The PDK used here is IHP SG13G2 with a modified .lib file: the timing, capacitance and power values were changed, while the .lef, .gds and wire RC files are unchanged. All results below are for the modified .lib, and differ from what the original PDK gives.

### src/rtl/shift_counter_pkg.sv
// Shared mode constants and per-mode sequence configuration for the shift counter family.
package shift_counter_pkg;

    localparam int MODE_JOHNSON = 0;
    localparam int MODE_RING    = 1;

    typedef struct packed {
        logic [31:0] rst_val;
        logic [31:0] period;
    } seq_cfg_t;

    // Johnson restarts from all-zeros and cycles 2*WIDTH states; ring restarts one-hot at bit0.
    function automatic seq_cfg_t seq_cfg(input int mode, input int width);
        seq_cfg_t cfg;
        if (mode == MODE_RING) begin
            cfg.rst_val = 32'd1;
            cfg.period  = 32'(width);
        end else begin
            cfg.rst_val = 32'd0;
            cfg.period  = 32'(2 * width);
        end
        return cfg;
    endfunction

endpackage

### src/rtl/shift_counter_decode.sv
// Combinational legality check and sequence-index decode of the counter state.
module shift_counter_decode
    import shift_counter_pkg::*;
#(
    parameter int WIDTH = 4,
    parameter int MODE  = MODE_JOHNSON
) (
    input  logic [WIDTH-1:0]           i_q,
    output logic                       o_legal,
    output logic [$clog2(2*WIDTH)-1:0] o_phase
);

    localparam int               PW  = $clog2(2*WIDTH);
    localparam logic [WIDTH-1:0] ONE = WIDTH'(1);

    logic [WIDTH-1:0] w_inv;
    logic             w_low_run;
    logic             w_high_run;
    int               w_ones;
    int               w_idx;

    always_comb begin
        w_ones = 0;
        w_idx  = 0;
        for (int i = 0; i < WIDTH; i++) begin
            if (i_q[i]) begin
                w_ones = w_ones + 1;
                w_idx  = i;
            end
        end
    end

    // Johnson states are exactly a run of ones anchored at the LSB (0..01..1)
    // or a run of ones anchored at the MSB (1..10..0).
    assign w_inv      = ~i_q;
    assign w_low_run  = ((i_q & (i_q + ONE)) == '0);
    assign w_high_run = ((w_inv & (w_inv + ONE)) == '0);

    always_comb begin
        o_legal = 1'b0;
        o_phase = '0;
        if (MODE == MODE_RING) begin
            o_legal = (w_ones == 1);
            if (w_ones == 1) begin
                o_phase = w_idx[PW-1:0];
            end
        end else begin
            o_legal = w_low_run | w_high_run;
            if (w_low_run) begin
                o_phase = w_ones[PW-1:0];
            end else if (w_high_run) begin
                o_phase = PW'(2 * WIDTH - w_ones);
            end
        end
    end

endmodule

### src/rtl/shift_counter_param.sv
// Parameterised Johnson / ring shift counter with parallel load and illegal-state recovery.
module shift_counter_param
    import shift_counter_pkg::*;
#(
    parameter int WIDTH = 4,
    parameter int MODE  = MODE_JOHNSON
) (
    input  logic                       clk,
    input  logic                       rst,
    input  logic                       en,
    input  logic                       dir,
    input  logic                       load,
    input  logic [WIDTH-1:0]           load_val,
    output logic [WIDTH-1:0]           q,
    output logic [$clog2(2*WIDTH)-1:0] phase,
    output logic                       tc,
    output logic                       err
);

    localparam int               PW      = $clog2(2*WIDTH);
    localparam seq_cfg_t         CFG     = seq_cfg(MODE, WIDTH);
    localparam logic [WIDTH-1:0] RST_VAL = CFG.rst_val[WIDTH-1:0];
    localparam logic [PW-1:0]    PH_LAST = PW'(CFG.period - 32'd1);

    if (WIDTH < 2 || WIDTH > 32) begin : g_bad_width
        $error("shift_counter_param: WIDTH must be within 2..32");
    end
    if (MODE != MODE_JOHNSON && MODE != MODE_RING) begin : g_bad_mode
        $error("shift_counter_param: MODE must be 0 (Johnson) or 1 (ring)");
    end

    logic [WIDTH-1:0] r_q;
    logic             r_err;
    logic [WIDTH-1:0] w_next;
    logic             w_corr;
    logic             w_legal;
    logic [PW-1:0]    w_phase;

    shift_counter_decode #(
        .WIDTH (WIDTH),
        .MODE  (MODE)
    ) u_decode (
        .i_q     (r_q),
        .o_legal (w_legal),
        .o_phase (w_phase)
    );

    // Loads are taken verbatim; an illegal state is only repaired on an enabled edge.
    always_comb begin
        w_next = r_q;
        w_corr = 1'b0;
        if (load) begin
            w_next = load_val;
        end else if (en) begin
            if (!w_legal) begin
                w_next = RST_VAL;
                w_corr = 1'b1;
            end else if (MODE == MODE_RING) begin
                w_next = dir ? {r_q[0], r_q[WIDTH-1:1]} : {r_q[WIDTH-2:0], r_q[WIDTH-1]};
            end else begin
                w_next = dir ? {~r_q[0], r_q[WIDTH-1:1]} : {r_q[WIDTH-2:0], ~r_q[WIDTH-1]};
            end
        end
    end

    always_ff @(posedge clk or posedge rst) begin
        if (rst) begin
            r_q   <= RST_VAL;
            r_err <= 1'b0;
        end else begin
            r_q   <= w_next;
            r_err <= w_corr;
        end
    end

    assign q     = r_q;
    assign phase = w_phase;
    assign err   = r_err;
    assign tc    = en & ~load & w_legal & (dir ? (w_phase == '0) : (w_phase == PH_LAST));

endmodule

### config.mk
export PLATFORM = ihp-sg13g2
export DESIGN_NAME = shift_counter_param
export DESIGN_NICKNAME = d
export VERILOG_FILES = /design/src/rtl/shift_counter_pkg.sv /design/src/rtl/shift_counter_decode.sv /design/src/rtl/shift_counter_param.sv
export SDC_FILE = /design/constraint.sdc
export NUM_CORES = 1
export LEC_CHECK = 0
export ABC_CLOCK_PERIOD_IN_PS = 1200
export BUFFER_PORTS_ARGS = -buffer_cell sg13g2_buf_2
export CORE_AREA = 18 18 81 84
export DETAILED_ROUTE_END_ITERATION = 8
export DIE_AREA = 0 0 99 102
export LIB_FILES = /design/modified/sg13g2_stdcell_typ_1p20V_25C.lib
export PLACE_DENSITY = 0.43
export SKIP_LAST_GASP = 1
export SYNTH_ARGS = -nofsm -noshare
export SYNTH_HDL_FRONTEND = slang
export SYNTH_SLANG_ARGS = --single-unit
### constraint.sdc
create_clock -name clk -period 1.2 [get_ports clk]
set_input_delay 0.12 -clock clk [delete_from_list [all_inputs] [get_ports clk]]
set_output_delay 0.12 -clock clk [all_outputs]
set_load 0.02 [all_outputs]
### ihp-sg13g2_excerpts/config.mk
# Excerpt of ihp-sg13g2/config.mk
# The design's config.mk overrides what is set with ?=.
export DONT_USE_CELLS += \
sg13g2_lgcp_1 \
sg13g2_sighold \
sg13g2_slgcp_1 \
sg13g2_dfrbp_2
export IO_PLACER_V ?= Metal2
export IO_PLACER_H ?= Metal3
export CORE_MARGIN ?= 17.5
export PLACE_DENSITY ?= 0.65
export MIN_ROUTING_LAYER    ?= Metal2
export MAX_ROUTING_LAYER    ?= Metal5
### ihp-sg13g2_excerpts/tech.lef
# Excerpt of ihp-sg13g2/lef/sg13g2_tech.lef
LAYER Metal1
  TYPE ROUTING ;
  DIRECTION HORIZONTAL ;
  PITCH 0.42 ;
  WIDTH 0.16 ;
END Metal1
LAYER Metal2
  TYPE ROUTING ;
  DIRECTION VERTICAL ;
  PITCH 0.48 ;
  WIDTH 0.20 ;
END Metal2
LAYER Metal3
  TYPE ROUTING ;
  DIRECTION HORIZONTAL ;
  PITCH 0.42 ;
  WIDTH 0.20 ;
END Metal3
LAYER Metal4
  TYPE ROUTING ;
  DIRECTION VERTICAL ;
  PITCH 0.48 ;
  WIDTH 0.20 ;
END Metal4
LAYER Metal5
  TYPE ROUTING ;
  DIRECTION HORIZONTAL ;
  PITCH 0.42 ;
  WIDTH 0.20 ;
END Metal5
# Excerpt of ihp-sg13g2/lef/sg13g2_stdcell.lef
SITE CoreSite
  CLASS CORE ;
  SIZE 0.48 BY 3.78 ;
END CoreSite
### ihp-sg13g2_excerpts/setRC.tcl
# Excerpt of ihp-sg13g2/setRC.tcl
# kohm/um and pF/um, for estimates until the routed wires are extracted.
set_layer_rc -layer Metal2 -resistance 2.53519E-03 -capacitance 1.69121E-04
set_layer_rc -layer Metal3 -resistance 1.54329E-03 -capacitance 1.82832E-04
set_layer_rc -layer Metal4 -resistance 6.31424E-04 -capacitance 1.66454E-04
set_layer_rc -layer Metal5 -resistance 6.84051E-04 -capacitance 8.57431E-05
set_wire_rc -signal -resistance 2.07259E-03 -capacitance 1.73072E-04
set_wire_rc -clock -resistance 2.48603E-03 -capacitance 1.44812E-04
### ihp-sg13g2_excerpts/modified/cells.lib
/* modified .lib (not the original values) */
/* Excerpt of the modified library that the flow read. Cells: for some kinds of gate, the type with
   the most total area after synthesis of run 1. It also covers part of the worst setup path after
   synthesis of run 1. Some of that path's arcs have their delay table, with only the index points
   near the path's slews and loads. Further tables are examples, with their first few index points
   only. Everything else is left out. */
/* /design/modified/sg13g2_stdcell_typ_1p20V_25C.lib (modified) */
library (sg13g2_stdcell_typ_1p20V_25C) {
  delay_model : table_lookup;
  capacitive_load_unit (1,pf);
  leakage_power_unit : "1pW";
  time_unit : "1ns";
  voltage_unit : "1V";
  input_threshold_pct_fall : 50;
  input_threshold_pct_rise : 50;
  nom_voltage : 1.2;
  output_threshold_pct_fall : 50;
  output_threshold_pct_rise : 50;
  slew_lower_threshold_pct_fall : 20;
  slew_lower_threshold_pct_rise : 20;
  slew_upper_threshold_pct_fall : 80;
  slew_upper_threshold_pct_rise : 80;
  power_lut_template (POWER_7x7ds1) {
    variable_1 : input_transition_time;
    variable_2 : total_output_net_capacitance;
  }
  lu_table_template (TIMING_DELAY_7x7ds1) {
    variable_1 : input_net_transition;
    variable_2 : total_output_net_capacitance;
  }
  power_lut_template (passive_POWER_7x1ds1) {
    variable_1 : input_transition_time;
  }
  cell (sg13g2_a21o_1) {
    area : 12.7008;
    cell_leakage_power : 163.045;
    pin (X) {
      direction : "output";
      function : "((A1*A2)+B1)";
      max_capacitance : 0.3;
      internal_power () {
        related_pin : "B1";
        rise_power (POWER_7x7ds1) {
          index_1 ("0.0186, 0.0966");
          index_2 ("0.001, 0.0234");
          values ( \
            "0.0066325, 0.00707411", \
            "0.00625467, 0.00662946" \
          );
        }
      }
    }
    pin (A1) {
      direction : "input";
      capacitance : 0.00377744;
    }
    pin (A2) {
      direction : "input";
      capacitance : 0.0039022;
    }
    pin (B1) {
      direction : "input";
      capacitance : 0.00365797;
    }
  }
  cell (sg13g2_a21oi_1) {
    area : 9.072;
    pin (Y) {
      direction : "output";
      function : "!((A1*A2)+B1)";
      max_capacitance : 0.3;
      timing () {
        related_pin : "A2";
        timing_sense : negative_unate;
        timing_type : combinational;
        cell_fall (TIMING_DELAY_7x7ds1) {
          index_1 ("0.0186, 0.0966, 0.174");
          index_2 ("0.001, 0.0234");
          values ( \
            "0.0568443, 0.179716", \
            "0.0942828, 0.228258", \
            "0.118893, 0.2703" \
          );
        }
      }
    }
    pin (A1) {
      direction : "input";
      capacitance : 0.00418935;
    }
    pin (A2) {
      direction : "input";
      capacitance : 0.00423879;
    }
    pin (B1) {
      direction : "input";
      capacitance : 0.00400082;
    }
  }
  cell (sg13g2_dfrbpq_1) {
    area : 48.9888;
    cell_leakage_power : 377.782;
    pin (Q) {
      direction : "output";
      function : "IQ";
      max_capacitance : 0.3;
      timing () {
        related_pin : "CLK";
        timing_sense : non_unate;
        timing_type : rising_edge;
        cell_rise (TIMING_DELAY_7x7ds1) {
          index_1 ("0.0186, 0.0966");
          index_2 ("0.039, 0.0648, 0.108");
          values ( \
            "0.256926, 0.32664, 0.442595", \
            "0.29404, 0.363407, 0.479439" \
          );
        }
      }
    }
    pin (CLK) {
      direction : "input";
      capacitance : 0.0026312;
      internal_power () {
        rise_power (passive_POWER_7x1ds1) {
          index_1 ("0.0186, 0.0966");
          values ( \
            "0.0122619, 0.0118332" \
          );
        }
      }
    }
    pin (D) {
      direction : "input";
      capacitance : 0.00134864;
    }
    pin (RESET_B) {
      direction : "input";
      capacitance : 0.00483233;
    }
    ff (IQ,IQN) {
      clear : "RESET_B'";
      clocked_on : "CLK";
      next_state : "D";
    }
  }
  cell (sg13g2_inv_1) {
    area : 5.4432;
    cell_leakage_power : 57.9629;
    pin (Y) {
      direction : "output";
      function : "!(A)";
      max_capacitance : 0.3;
      timing () {
        related_pin : "A";
        timing_sense : negative_unate;
        timing_type : combinational;
        cell_rise (TIMING_DELAY_7x7ds1) {
          index_1 ("0.0186, 0.0966");
          index_2 ("0.001, 0.0234, 0.039");
          values ( \
            "0.0250889, 0.103574, 0.156327", \
            "0.0485967, 0.155402, 0.210257" \
          );
        }
      }
    }
    pin (A) {
      direction : "input";
      capacitance : 0.00306817;
    }
  }
  cell (sg13g2_mux2_2) {
    area : 19.9584;
    cell_leakage_power : 300.013;
    pin (X) {
      direction : "output";
      function : "(!S*A0)+(S*A1)";
      max_capacitance : 0.6;
      timing () {
        related_pin : "A0";
        timing_sense : positive_unate;
        timing_type : combinational;
        cell_rise (TIMING_DELAY_7x7ds1) {
          index_1 ("0.0186, 0.0966");
          index_2 ("0.001, 0.0468, 0.078");
          values ( \
            "0.108914, 0.202992, 0.256489", \
            "0.154504, 0.249123, 0.302531" \
          );
        }
      }
    }
    pin (A0) {
      direction : "input";
      capacitance : 0.00313245;
    }
    pin (A1) {
      direction : "input";
      capacitance : 0.00324906;
    }
    pin (S) {
      direction : "input";
      capacitance : 0.00569766;
    }
  }
  cell (sg13g2_nand2b_1) {
    area : 9.072;
    cell_leakage_power : 167.203;
    pin (Y) {
      direction : "output";
      function : "!(!A_N*B)";
      max_capacitance : 0.3;
      timing () {
        related_pin : "B";
        timing_sense : negative_unate;
        timing_type : combinational;
        cell_fall (TIMING_DELAY_7x7ds1) {
          index_1 ("0.174, 0.3294, 0.6408");
          index_2 ("0.001, 0.0234");
          values ( \
            "0.087494, 0.230644", \
            "0.109049, 0.289733", \
            "0.137895, 0.381939" \
          );
        }
      }
      internal_power () {
        related_pin : "B";
        rise_power (POWER_7x7ds1) {
          index_1 ("0.0186, 0.0966, 0.174");
          index_2 ("0.001, 0.0234");
          values ( \
            "0.00158892, 0.001708", \
            "0.00147641, 0.00160542", \
            "0.00157782, 0.00155849" \
          );
        }
      }
    }
    pin (A_N) {
      direction : "input";
      capacitance : 0.00269062;
    }
    pin (B) {
      direction : "input";
      capacitance : 0.00363044;
    }
  }
  cell (sg13g2_nor2_1) {
    area : 7.2576;
    cell_leakage_power : 111.117;
    pin (Y) {
      direction : "output";
      function : "!(A+B)";
      max_capacitance : 0.3;
    }
    pin (A) {
      direction : "input";
      capacitance : 0.00285824;
    }
    pin (B) {
      direction : "input";
      capacitance : 0.00274392;
    }
  }
  cell (sg13g2_nor4_1) {
    area : 10.8864;
    pin (Y) {
      direction : "output";
      function : "!(A+B+C+D)";
      max_capacitance : 0.3;
      timing () {
        related_pin : "D";
        timing_sense : negative_unate;
        timing_type : combinational;
        cell_rise (TIMING_DELAY_7x7ds1) {
          index_1 ("0.0186, 0.0966, 0.174");
          index_2 ("0.001, 0.0234");
          values ( \
            "0.0962312, 0.459923", \
            "0.12925, 0.494316", \
            "0.154895, 0.530904" \
          );
        }
      }
    }
    pin (A) {
      direction : "input";
      capacitance : 0.00280754;
    }
    pin (B) {
      direction : "input";
      capacitance : 0.00282282;
    }
    pin (C) {
      direction : "input";
      capacitance : 0.00279399;
    }
    pin (D) {
      direction : "input";
      capacitance : 0.00266263;
    }
  }
  cell (sg13g2_o21ai_1) {
    area : 9.072;
    cell_leakage_power : 86.1152;
    pin (Y) {
      direction : "output";
      function : "!((A1+A2)*B1)";
      max_capacitance : 0.3;
      timing () {
        related_pin : "A2";
        timing_sense : negative_unate;
        timing_type : combinational;
        cell_rise (TIMING_DELAY_7x7ds1) {
          index_1 ("0.0966, 0.174, 0.3294");
          index_2 ("0.001, 0.0234");
          values ( \
            "0.11954, 0.342709", \
            "0.147617, 0.390041", \
            "0.188123, 0.478029" \
          );
        }
      }
    }
    pin (A1) {
      direction : "input";
      capacitance : 0.00316926;
    }
    pin (A2) {
      direction : "input";
      capacitance : 0.00314016;
    }
    pin (B1) {
      direction : "input";
      capacitance : 0.00301705;
    }
  }
  cell (sg13g2_or2_2) {
    area : 10.8864;
    cell_leakage_power : 203.424;
    pin (X) {
      direction : "output";
      function : "(A+B)";
      max_capacitance : 0.6;
      timing () {
        related_pin : "A";
        timing_sense : positive_unate;
        timing_type : combinational;
        cell_rise (TIMING_DELAY_7x7ds1) {
          index_1 ("0.0186, 0.0966, 0.174");
          index_2 ("0.001, 0.0468, 0.078");
          values ( \
            "0.0892137, 0.185171, 0.243667", \
            "0.144883, 0.24187, 0.300344", \
            "0.182913, 0.282771, 0.341148" \
          );
        }
      }
    }
    pin (A) {
      direction : "input";
      capacitance : 0.00257889;
    }
    pin (B) {
      direction : "input";
      capacitance : 0.00239781;
    }
  }
  cell (sg13g2_xnor2_1) {
    area : 14.5152;
    cell_leakage_power : 132.442;
    pin (Y) {
      direction : "output";
      function : "!(A^B)";
      max_capacitance : 0.3;
      timing () {
        related_pin : "A";
        timing_sense : non_unate;
        timing_type : combinational;
        cell_rise (TIMING_DELAY_7x7ds1) {
          index_1 ("0.0186, 0.0966");
          index_2 ("0.001, 0.0234");
          values ( \
            "0.0652753, 0.223698", \
            "0.0983254, 0.2623" \
          );
        }
      }
    }
    pin (A) {
      direction : "input";
      capacitance : 0.00798294;
    }
    pin (B) {
      direction : "input";
      capacitance : 0.0072254;
    }
  }
}
(results with the modified .lib)
== The excerpt's cells in the synthesized netlist of run 1 ==
Instances and area
  dfrbpq_1: number 5, area of all instances 244.9 um2
  a21o_1: number 5, area of all instances 63.5 um2
  nand2b_1: number 6, area of all instances 54.4 um2
  o21ai_1: number 6, area of all instances 54.4 um2
  nor2_1: number 5, area of all instances 36.3 um2
  a21oi_1: number 3, area of all instances 27.2 um2
  nor4_1: number 2, area of all instances 21.8 um2
  mux2_2: number 1, area of all instances 20.0 um2
  xnor2_1: number 1, area of all instances 14.5 um2
  inv_1: number 2, area of all instances 10.9 um2
  or2_2: number 1, area of all instances 10.9 um2
  types not in the excerpt (7): number 13, area of all instances 145.2 um2
  total: number 50, area of all instances 704.0 um2

== Worst setup path after synthesis of run 1, arc by arc ==
No wires, ideal clock.
Start of the path
  path kind: reg2out
  clock arrival at the launching flip-flop: 0.0000 ns
Arcs
  dfrbpq_1: arc CLK -> Q, edge in and out rise -> rise, slew at the input 0.0000 ns, load 0.0569 pF, cell delay 0.2966 ns, output arrival 0.2966 ns
  nand2b_1: arc B -> Y, edge in and out rise -> fall, slew at the input 0.2304 ns, load 0.0146 pF, cell delay 0.1902 ns, output arrival 0.4868 ns
  o21ai_1: arc A2 -> Y, edge in and out fall -> rise, slew at the input 0.1381 ns, load 0.0043 pF, cell delay 0.1690 ns, output arrival 0.6558 ns
  a21oi_1: arc A2 -> Y, edge in and out rise -> fall, slew at the input 0.1308 ns, load 0.0026 pF, cell delay 0.1151 ns, output arrival 0.7709 ns
  nor4_1: arc D -> Y, edge in and out fall -> rise, slew at the input 0.0756 ns, load 0.0200 pF, cell delay 0.4297 ns, output arrival 1.2006 ns
At the end point
  arrival: 1.2006 ns
  data required time: 1.0800 ns
  setup slack: -0.1206 ns

(results with the modified .lib)
==> reports/metrics.csv, run 1 <==
stage,metric,value,unit
power,p_sw,172.5,uW
worst_setup_path,end_kind,output port,
route,dr_wl_metal3,701,um
clock_network,clk_pin_slew,0.08,ns
logic_synthesis,yosysTopAreaCell,dfrbpq_1,
route,post_drt_via_cell_ratio,5.034,
placement,place_congestion,0.4836,
timing,slew_violations,0,
outcome,violations,negative setup slack,
clock_network,clk-insertion-delay-late,0.29,ns
worst_hold_path,hold_depth,3,
floorplanning,row_count,17,
worst_setup_path,critPathArrivalTime,1.33,ns
timing,setup_viol,8,
timing,skew,0.01295,ns
floorplanning,start_util,17.56,%
power,leakagePower,0.2320,uW
placement,place_hpwl,1.440,mm
timing,worst_pin_slew,0.2145,ns
power,power.total,553.4,uW
logic_synthesis,syn-num-nets,59,
power,powerDensity,511.8,mW/mm^2
worst_hold_path,holdCritStartpoint,en,
logic_synthesis,netlist.area_leader.share,34.79,%
logic_synthesis,yosysSeqAreaShare,34.79,%
clock_network,cts_tree,built,
worst_setup_path,start_kind,register,
cells_and_area,area_growth,53.61,%
power,power.share.switching,31.18,%
power,pwr-share-clk,14.9,%
global_routing,grt_overflow,0,
logic_synthesis,ys_warn_count,1,
cells_and_area,nets,97,
global_routing,grt_pass1_wl,3.002,mm
route,metal2_length,1.172,mm
floorplanning,die_w,99,um
worst_setup_path,crit_required,1.08,ns
cells_and_area,utilization,26.97,%
logic_synthesis,synthCells,50,
route,drtIter0Drc,21,
route,dr.pass1.iters,3,
global_routing,grt_max_degree,8,
worst_setup_path,path_max_fanout,7,
clock_network,cts_buffer_depth,2,
floorplanning,io_pins,18,
logic_synthesis,ys_types,18,
logic_synthesis,syn_avg_cell_area,14.08,um^2
cells_and_area,antennaDiodeCount,0,
worst_setup_path,worstRegToRegCells,6,
placement,io_buffers,17,
logic_synthesis,synth.area.top_cells,"dfrbpq_1, a21o_1, nand2b_1",
timing,slew_headroom,91.45,%
placement,dpl_worst_slack,-0.03680,ns
timing,max_freq,0.6873,GHz
global_routing,first_global_vias,463,
timing,grt_setup_unrepaired,yes,
clock_network,numCtsBuffers,3,
timing,finalCritPeriodShare,121.2,%
timing,final.setup.tns,-0.8155,ns
route,wl,1.895,mm
clock_network,hold_buffers,0,
route,dr_wl_metal4,22,um
worst_setup_path,r2r_slack,-0.07,ns
flow_run,drv_cap,0,
worst_setup_path,rr_startpoint,q[0],
timing,setup_ws,-0.2550,ns
power,vdd_drop_max,3158,uV
timing,period_needed,1.455,ns
route,vias,438,
floorplanning,taps,0,
clock_network,ctsHtreeMaxLevel,1,
worst_setup_path,reg2reg_to,q[2],
clock_network,cts.sinks,5,
power,p_int,380.7,uW
clock_network,clock-root-buffer,buf_2,
floorplanning,placeableCoreArea,0.004010,mm^2
power,p_seq_share,52.8,%
cells_and_area,final_cell_mix,"buf_2, buf_1, o21ai_1",
outcome,run_status,"complete, but fails checks",
cells_and_area,layout.cells.most_common,buf_2,
global_routing,track_usage,2.806,%
global_routing,antenna_found_initial,0,
worst_hold_path,hold_class,in -> reg,
route,wire_per_inst,21.78,um
timing,final-hold-violation-count,0,
placement,dpl_cell_area,958.0,um^2
logic_synthesis,synth_seq_cells,5,
cells_and_area,design_area,0.001081,mm^2
floorplanning,die-area,0.01010,mm^2
route,drt_drc_violations_left,0,
power,p_comb_share,32.2,%
logic_synthesis,synthesis.area,704.0,um^2
cells_and_area,drive_gt1_share,47.13,%
floorplanning,fp.dieH,102,um
timing,drv_fanout,0,
route,ant_nets,0,
worst_setup_path,path_class,reg -> out,
worst_hold_path,worstHoldEndpoint,err,
==> cell type report <==
cell class	count	area, um^2
fillers	292	2928
multi-input cells	43	475.4
repair buffers	33	310.3
flip-flops and latches	5	252.2
inverters	2	10.89
clock buffers	3	27.22
clock inverters	1	5.443
==> flip-flops by register name (all words and copies together), names as in the netlist <==
name and cells:
err 1, q 4
==> worst max-delay path, cell delays in order (launching register included) <==
cell and delay, ns:
dfrbpq_2 0.23, or2_2 0.21, o21ai_1 0.08, a21oi_1 0.13, nor4_2 0.14, buf_2 0.25
==> per-stage QoR <==
step | std cells | hold slack, ns
after floorplan | 50 | 0.2757
after global placement | 79 | 0.4366
final | 87 | 0.1809
after detailed placement | 79 | 0.4341
after global routing | 87 | 0.1984
after CTS | 85 | 0.1852
==> cell families after synthesis <==
family,synth area share [%]
and+or+nand+nor,31.44
AOI/OAI and AO/OA,22.68
DFF,34.79
xor gates and xnor gates,4.124
muxes,5.412
buffers and inverters,1.546
==> synth_stat cells (all sizes together) <==
library cell  count
a21o              5
a21oi             4
dfrbpq            5
inv               2
mux2              2
nand2             6
nand2b            6
nor2              5
nor2b             1
nor3              3
nor4              2
o21ai             6
or2               1
xnor2             1
xor2              1
==> power groups by stage <==
stage          logic, uW  registers, uW  clock network, uW
3_3_place_gp         158            291                  0
5_1_grt              197            294               93.7
3_5_place_dp         157            291                  0
6_report             178            292               82.6
4_1_cts              167            291               83.1
2_1_floorplan       80.7            304                  0
==> worst max path at each step <==
| stage | start | to | slack (ns) | depth (start not counted) |
|---|---|---|---|---|
| CTS | q[0] | tc | -0.30 | 5 |
| floorplan | q[0] | tc | 0.03 | 4 |
| global route | q[0] | tc | -0.34 | 5 |
| detailed placement | q[0] | tc | -0.04 | 5 |
| global placement | q[2] | tc | -0.03 | 5 |
| finish | q[0] | tc | -0.25 | 5 |
==> layer usage <==
layer	up-vias	share of wire [%]	track usage [%]
Metal4	0	1.2	0
Metal5	-	0	0
Metal1	250	-	-
Metal3	2	37	3.902
Metal2	186	62	7.710
==> timing repair <==
item	4_1_cts	5_1_grt
setup buffers	3	2
pin swaps	4	3
gates resized for setup	8	7
setup endpoints to repair	5	10
Power figures use the tool's default switching activity.
==> run 2, diff against run 1 <==
- HOLD_SLACK_MARGIN: default -> 0.06
- RECOVER_POWER: default -> 100
(results with the modified .lib)
==> run 2 against run 1 <==
The run still ends with negative setup slack unresolved. Sequential cell count did not move. Hold slack improved by 0.0033 ns. Largest cell class unchanged. Clock skew down 0.0024 ns. Clock-buffer cell count unchanged. Sequential power about the same. Register-to-register slack about the same.
==> reports/metrics.csv, run 2 (same netlist as run 1, synthesis figures left out) <==
stage,metric,value,unit,change
cells_and_area,utilization,26.92,%,was 26.97%
global_routing,antenna_found_initial,0,,unchanged
floorplanning,io_pins,18,,unchanged
cells_and_area,regArea,252.2,um^2,unchanged
global_routing,grt_max_degree,8,,unchanged
timing,hold_ws,0.1842,ns,was 0.1809 ns
timing,finalCritPeriodShare,120.9,%,was 121.2%
worst_setup_path,rr_startpoint,q[0],,unchanged
global_routing,track_usage,2.806,%,unchanged
timing,period_needed,1.451,ns,was 1.455 ns
floorplanning,start_util,17.56,%,unchanged
cells_and_area,final_cell_mix,"buf_2, buf_1, o21ai_1",,unchanged
clock_network,cts_tree,built,,unchanged
timing,setup_ws,-0.2511,ns,was -0.2550 ns
route,drtIter0Drc,15,,was 21
placement,io_buffers,17,,unchanged
worst_hold_path,hold_class,in -> reg,,unchanged
clock_network,ctsHtreeMaxLevel,1,,unchanged
power,vdd_drop_max,3157,uV,was 3158 uV
floorplanning,die_w,99,um,unchanged
cells_and_area,layout.cells.most_common,buf_2,,unchanged
worst_setup_path,crit_required,1.08,ns,about the same
global_routing,first_global_vias,463,,unchanged
route,ant_nets,0,,unchanged
clock_network,cts.sinks,5,,unchanged
clock_network,clk-insertion-delay-late,0.29,ns,about the same
placement,place_congestion,0.4836,,unchanged
timing,slew_violations,0,,unchanged
placement,place_hpwl,1.440,mm,unchanged
cells_and_area,drive_gt1_share,45.98,%,was 47.13%
worst_setup_path,critPathArrivalTime,1.33,ns,about the same
worst_setup_path,cp-startpoint,q[0],,unchanged
outcome,run_status,"complete, but fails checks",,unchanged
outcome,violations,negative setup slack,,unchanged
clock_network,clk_pin_slew,0.08,ns,about the same
clock_network,numCtsBuffers,3,,unchanged
timing,final-hold-violation-count,0,,unchanged
clock_network,cts_buffer_depth,2,,unchanged
route,wire_per_inst,21.78,um,unchanged
cells_and_area,antennaDiodeCount,0,,unchanged
floorplanning,placeableCoreArea,0.004010,mm^2,unchanged
floorplanning,die-area,0.01010,mm^2,unchanged
global_routing,grt_pass1_wl,3.002,mm,unchanged
timing,slew_headroom,91.45,%,about the same
flow_run,drv_cap,0,,unchanged
route,drt_drc_violations_left,0,,unchanged
clock_network,clock-root-buffer,buf_2,,unchanged
route,dr_wl_metal3,699,um,was 701 um
worst_setup_path,end_kind,output port,,unchanged
route,dr.pass1.iters,3,,unchanged
route,vias,437,,was 438
worst_setup_path,path_max_fanout,7,,unchanged
timing,setup_viol,8,,unchanged
worst_hold_path,holdCritStartpoint,en,,unchanged
timing,skew,0.01060,ns,was 0.01295 ns
timing,grt_setup_unrepaired,yes,,unchanged
route,dr_wl_metal4,22,um,unchanged
floorplanning,taps,0,,unchanged
global_routing,grt_overflow,0,,unchanged
power,powerDensity,511.4,mW/mm^2,was 511.8 mW/mm^2
floorplanning,row_count,17,,unchanged
cells_and_area,nets,97,,unchanged
route,metal2_length,1.174,mm,was 1.172 mm
worst_setup_path,start_kind,register,,unchanged
cells_and_area,largest_reg_flops,4,,unchanged
cells_and_area,multi_input_area,475.4,um^2,unchanged
route,wl,1.895,mm,unchanged
route,routed.top_layer,Metal4,,unchanged
worst_setup_path,path_class,reg -> out,,unchanged
power,leakagePower,0.2319,uW,was 0.2320 uW
cells_and_area,area_growth,53.35,%,was 53.61%
timing,worst_pin_slew,0.2145,ns,about the same
clock_network,hold_buffers,0,,unchanged
timing,max_freq,0.6891,GHz,was 0.6873 GHz
cells_and_area,fillers,292,,unchanged
timing,drv_fanout,0,,unchanged
floorplanning,fp.dieH,102,um,unchanged
route,post_drt_via_cell_ratio,5.023,,was 5.034
[run 2: worst max-delay path, stage by stage, from the launching register on]
cell      delay [ns]
dfrbpq_2        0.23
or2_2           0.21
o21ai_1         0.08
a21oi_1         0.13
nor4_2          0.14
buf_2           0.25
[run 2: layer usage]
layer,up-vias,track usage [%]
Metal1,250,-
Metal2,185,7.710
Metal3,2,3.902
Metal4,0,0
Metal5,-,0
[run 2: through the flow]
step                      instance area [um^2]  setup WS [ns]  instances  power, uW  setup TNS (ns)
final                                     1080        -0.2511         87      552.1         -0.8065
after global routing                      1080        -0.3437         87      584.4          -1.603
after CTS                                 1034        -0.3040         85      541.6         -0.7118
after detailed placement                 958.0       -0.03680         79      447.4        -0.03680
after global placement                   958.0       -0.03224         79      448.6        -0.03224
after floorplan                          714.9        0.02553         50      384.4               0
[run 2: worst paths after layout]
path                              to  slack (ns)  cells after the start
worst max-delay path              tc       -0.25                      5
worst min-delay path             err        0.18                      3
worst max register to register  q[2]       -0.07                      6
worst min register to register  q[1]        0.58                      2
max in group asynchronous       q[2]        0.96                      2
min in group asynchronous       q[0]        0.21                      2
[run 2: where the power goes]
part,switching [uW],internal (uW)
Combinational,105,73.3
Clock,48.7,32.6
Sequential,17.9,275
Total,171,380
[run 2: layout make-up]
type	count	share of cell area, %
Timing Repair Buffer	33	28.57
Sequential cell	5	23.36
Clock inverter	1	0.5042
Multi-Input combinational cell	43	44.03
Clock buffer	3	2.521
Inverter	2	1.008
[run 2: repair_timing]
item | in CTS | in global routing
endpoints found under the setup margin | 5 | 10
setup buffers | 3 | 2
pin swaps | 4 | 3
resized for setup | 8 | 7
==> run 3, diff against run 2 <==
- BUFFER_PORTS_ARGS: -buffer_cell sg13g2_buf_2 -> -buffer_cell sg13g2_buf_1
- SETUP_SLACK_MARGIN: default -> 0.02
(results with the modified .lib)
==> run 3 against run 2 <==
The flow still finishes with violations (negative setup slack). Global-route usage shrank 0.11 points. Final area fell by 5.2%. Register-to-register slack better by 0.13 ns. Via count rose by 0.23%. Utilization shrank 1.4 points. Cell count unchanged. Non-clock buffer count unchanged. Sequential power barely moved. Sequential cell count is the same. Clock skew fell by 0.0058 ns. Critical endpoint unchanged.
==> reports/metrics.csv, run 3 (same netlist as run 1, synthesis figures left out) <==
stage,metric,value,unit,change
outcome,run_status,"complete, but fails checks",,unchanged
outcome,violations,negative setup slack,,unchanged
worst_setup_path,critPathArrivalTime,1.34,ns,was 1.33 ns
placement,dpl_worst_slack,-0.1039,ns,was -0.03680 ns
placement,place_hpwl,1.448,mm,was 1.440 mm
cells_and_area,fillers,294,,was 292
cells_and_area,nets,97,,unchanged
flow_run,drv_cap,0,,unchanged
cells_and_area,design_area,0.001023,mm^2,was 0.001080 mm^2
worst_hold_path,hold_class,in -> reg,,unchanged
timing,skew,0.004830,ns,was 0.01060 ns
worst_setup_path,worstRegToRegCells,5,,was 6
timing,max_freq,0.6840,GHz,was 0.6891 GHz
cells_and_area,layout.cells.most_common,buf_1,,was buf_2
worst_hold_path,hold_depth,3,,unchanged
power,leakagePower,0.2349,uW,was 0.2319 uW
worst_setup_path,rr_startpoint,q[1],,was q[0]
timing,final-hold-violation-count,0,,unchanged
power,vdd_drop_max,2289,uV,was 3157 uV
floorplanning,io_pins,18,,unchanged
worst_setup_path,cp_slowest_cell,buf_2,,unchanged
timing,grt_setup_unrepaired,yes,,unchanged
timing,period_needed,1.462,ns,was 1.451 ns
floorplanning,taps,0,,unchanged
worst_setup_path,path_max_fanout,8,,was 7
global_routing,grt_pass1_wl,2.880,mm,was 3.002 mm
power,powerDensity,518.0,mW/mm^2,was 511.4 mW/mm^2
cells_and_area,area_growth,45.36,%,was 53.35%
route,drt_drc_violations_left,0,,unchanged
worst_setup_path,crit_required,1.08,ns,about the same
clock_network,cts_buffer_depth,2,,unchanged
route,vias,438,,was 437
worst_setup_path,path_class,reg -> out,,unchanged
route,dr_wl_metal4,0,um,was 22 um
clock_network,clk_pin_slew,0.07,ns,was 0.08 ns
floorplanning,row_count,17,,unchanged
worst_setup_path,start_kind,register,,unchanged
placement,dpl.cell_count,82,,was 79
floorplanning,fp.dieH,102,um,unchanged
worst_setup_path,r2r_slack,0.06,ns,was -0.07 ns
route,wire_per_inst,20.32,um,was 21.78 um
timing,setup_viol,4,,was 8
cells_and_area,largest_reg_flops,4,,unchanged
floorplanning,die-area,0.01010,mm^2,unchanged
global_routing,grt_max_degree,9,,was 8
worst_hold_path,holdCritStartpoint,en,,unchanged
worst_setup_path,slowest_delay,0.26,ns,was 0.25 ns
worst_setup_path,reg2reg_to,q[2],,unchanged
clock_network,cts.sinks,5,,unchanged
floorplanning,die_w,99,um,unchanged
timing,drv_fanout,0,,unchanged
clock_network,ctsHtreeMaxLevel,1,,unchanged
route,post_drt_via_cell_ratio,5.034,,was 5.023
timing,finalCritPeriodShare,121.8,%,was 120.9%
cells_and_area,drive_gt1_share,28.74,%,was 45.98%
route,dr_wl_metal3,733,um,was 699 um
worst_hold_path,worstHoldEndpoint,err,,unchanged
route,dr.pass1.iters,4,,was 3
global_routing,antenna_found_initial,0,,unchanged
cells_and_area,final_cells,87,,unchanged
placement,dpl_cell_area,948.9,um^2,was 958.0 um^2
timing,slew_violations,0,,unchanged
timing,worst_pin_slew,0.2398,ns,was 0.2145 ns
clock_network,clock-root-buffer,buf_2,,unchanged
clock_network,clk-insertion-delay-late,0.28,ns,was 0.29 ns
placement,io_buffers,17,,unchanged
global_routing,track_usage,2.691,%,was 2.806%
timing,setup_ws,-0.2619,ns,was -0.2511 ns
worst_setup_path,critical_path.cell_chain,or2_2 > o21ai_1 > a21oi_1 > nor4_2 > buf_2,,unchanged
route,drtIter0Drc,19,,was 15
global_routing,first_global_vias,516,,was 463
global_routing,grt_overflow,0,,unchanged
cells_and_area,antennaDiodeCount,0,,unchanged
clock_network,numCtsBuffers,3,,unchanged
floorplanning,placeableCoreArea,0.004010,mm^2,unchanged
cells_and_area,utilization,25.52,%,was 26.92%
clock_network,cts_tree,built,,unchanged
route,metal2_length,1.034,mm,was 1.174 mm
cells_and_area,final_cell_mix,"buf_1, buf_2, o21ai_1",,"was buf_2, buf_1, o21ai_1"
floorplanning,start_util,17.56,%,unchanged
clock_network,hold_buffers,0,,unchanged
route,wl,1.768,mm,was 1.895 mm
route,ant_nets,0,,unchanged
placement,place_congestion,0.4716,,was 0.4836
worst_setup_path,end_kind,output port,,unchanged
timing,slew_headroom,90.44,%,was 91.45%
==> run 3: cell types whose count changed in the layout (fill, tap and decap cells not counted) <==
cell / change
a21oi_1: -1
a21oi_2: +1
buf_1: +14
buf_2: -12
buf_8: -2
nor2_1: +2
nor2_2: -2
==> run 3: per-stage QoR <==
step	hold WS, ns	total power (uW)	TNS [ns]
floorplan	0.2757	384.4	0
global placement	0.4619	443.2	-0.03423
detailed placement	0.4630	443.5	-0.1039
CTS	0.1609	530.0	-0.7557
global route	0.1725	565.4	-1.371
finish	0.1568	530.0	-0.5932
==> run 3: final cells by class <==
cell class              count  area, um^2  share of cell area (%)
multi-input cells          43       473.6                   46.28
clock buffers               3       27.22                   2.660
repair buffers             33       254.0                   24.82
inverters                   2       10.89                   1.064
clock inverters             1       5.443                  0.5319
flip-flops and latches      5       252.2                   24.65
==> run 3: timing repair <==
item	CTS	global route
endpoints found under the setup margin	6	11
setup buffers	2	0
pin swaps	4	2
resized for setup	9	5
==> run 3: power by group <==
group / switching [uW] / internal (uW)
Clock: 45.8 / 32.6
Sequential: 16.5 / 275
Combinational: 99.3 / 61.0
Total: 162 / 368
==> run 3: how the worst max path moves through the flow <==
stage / endpoint / start / depth (start not counted) / slack [ns]
after floorplan: tc / q[0] / 4 / 0.03
after global placement: tc / q[2] / 5 / -0.03
after detailed placement: tc / q[0] / 5 / -0.10
after CTS: tc / q[3] / 5 / -0.33
after global routing: tc / q[1] / 5 / -0.41
final: tc / q[0] / 5 / -0.26
==> run 3: routing by layer <==
metal   track usage [%]  up-vias  share of wire, %
Metal1                -      250                 -
Metal2            6.864      188                58
Metal3            4.162        0                41
Metal4                0        0                 0
Metal5                0        -                 0
==> run 3: worst max-delay path, delay by kind of cell (launching register included) <==
family | cells | cell delay (ns)
flops | 1 | 0.23
buf+inv | 1 | 0.26
compound gates | 2 | 0.21
simple gates | 2 | 0.37
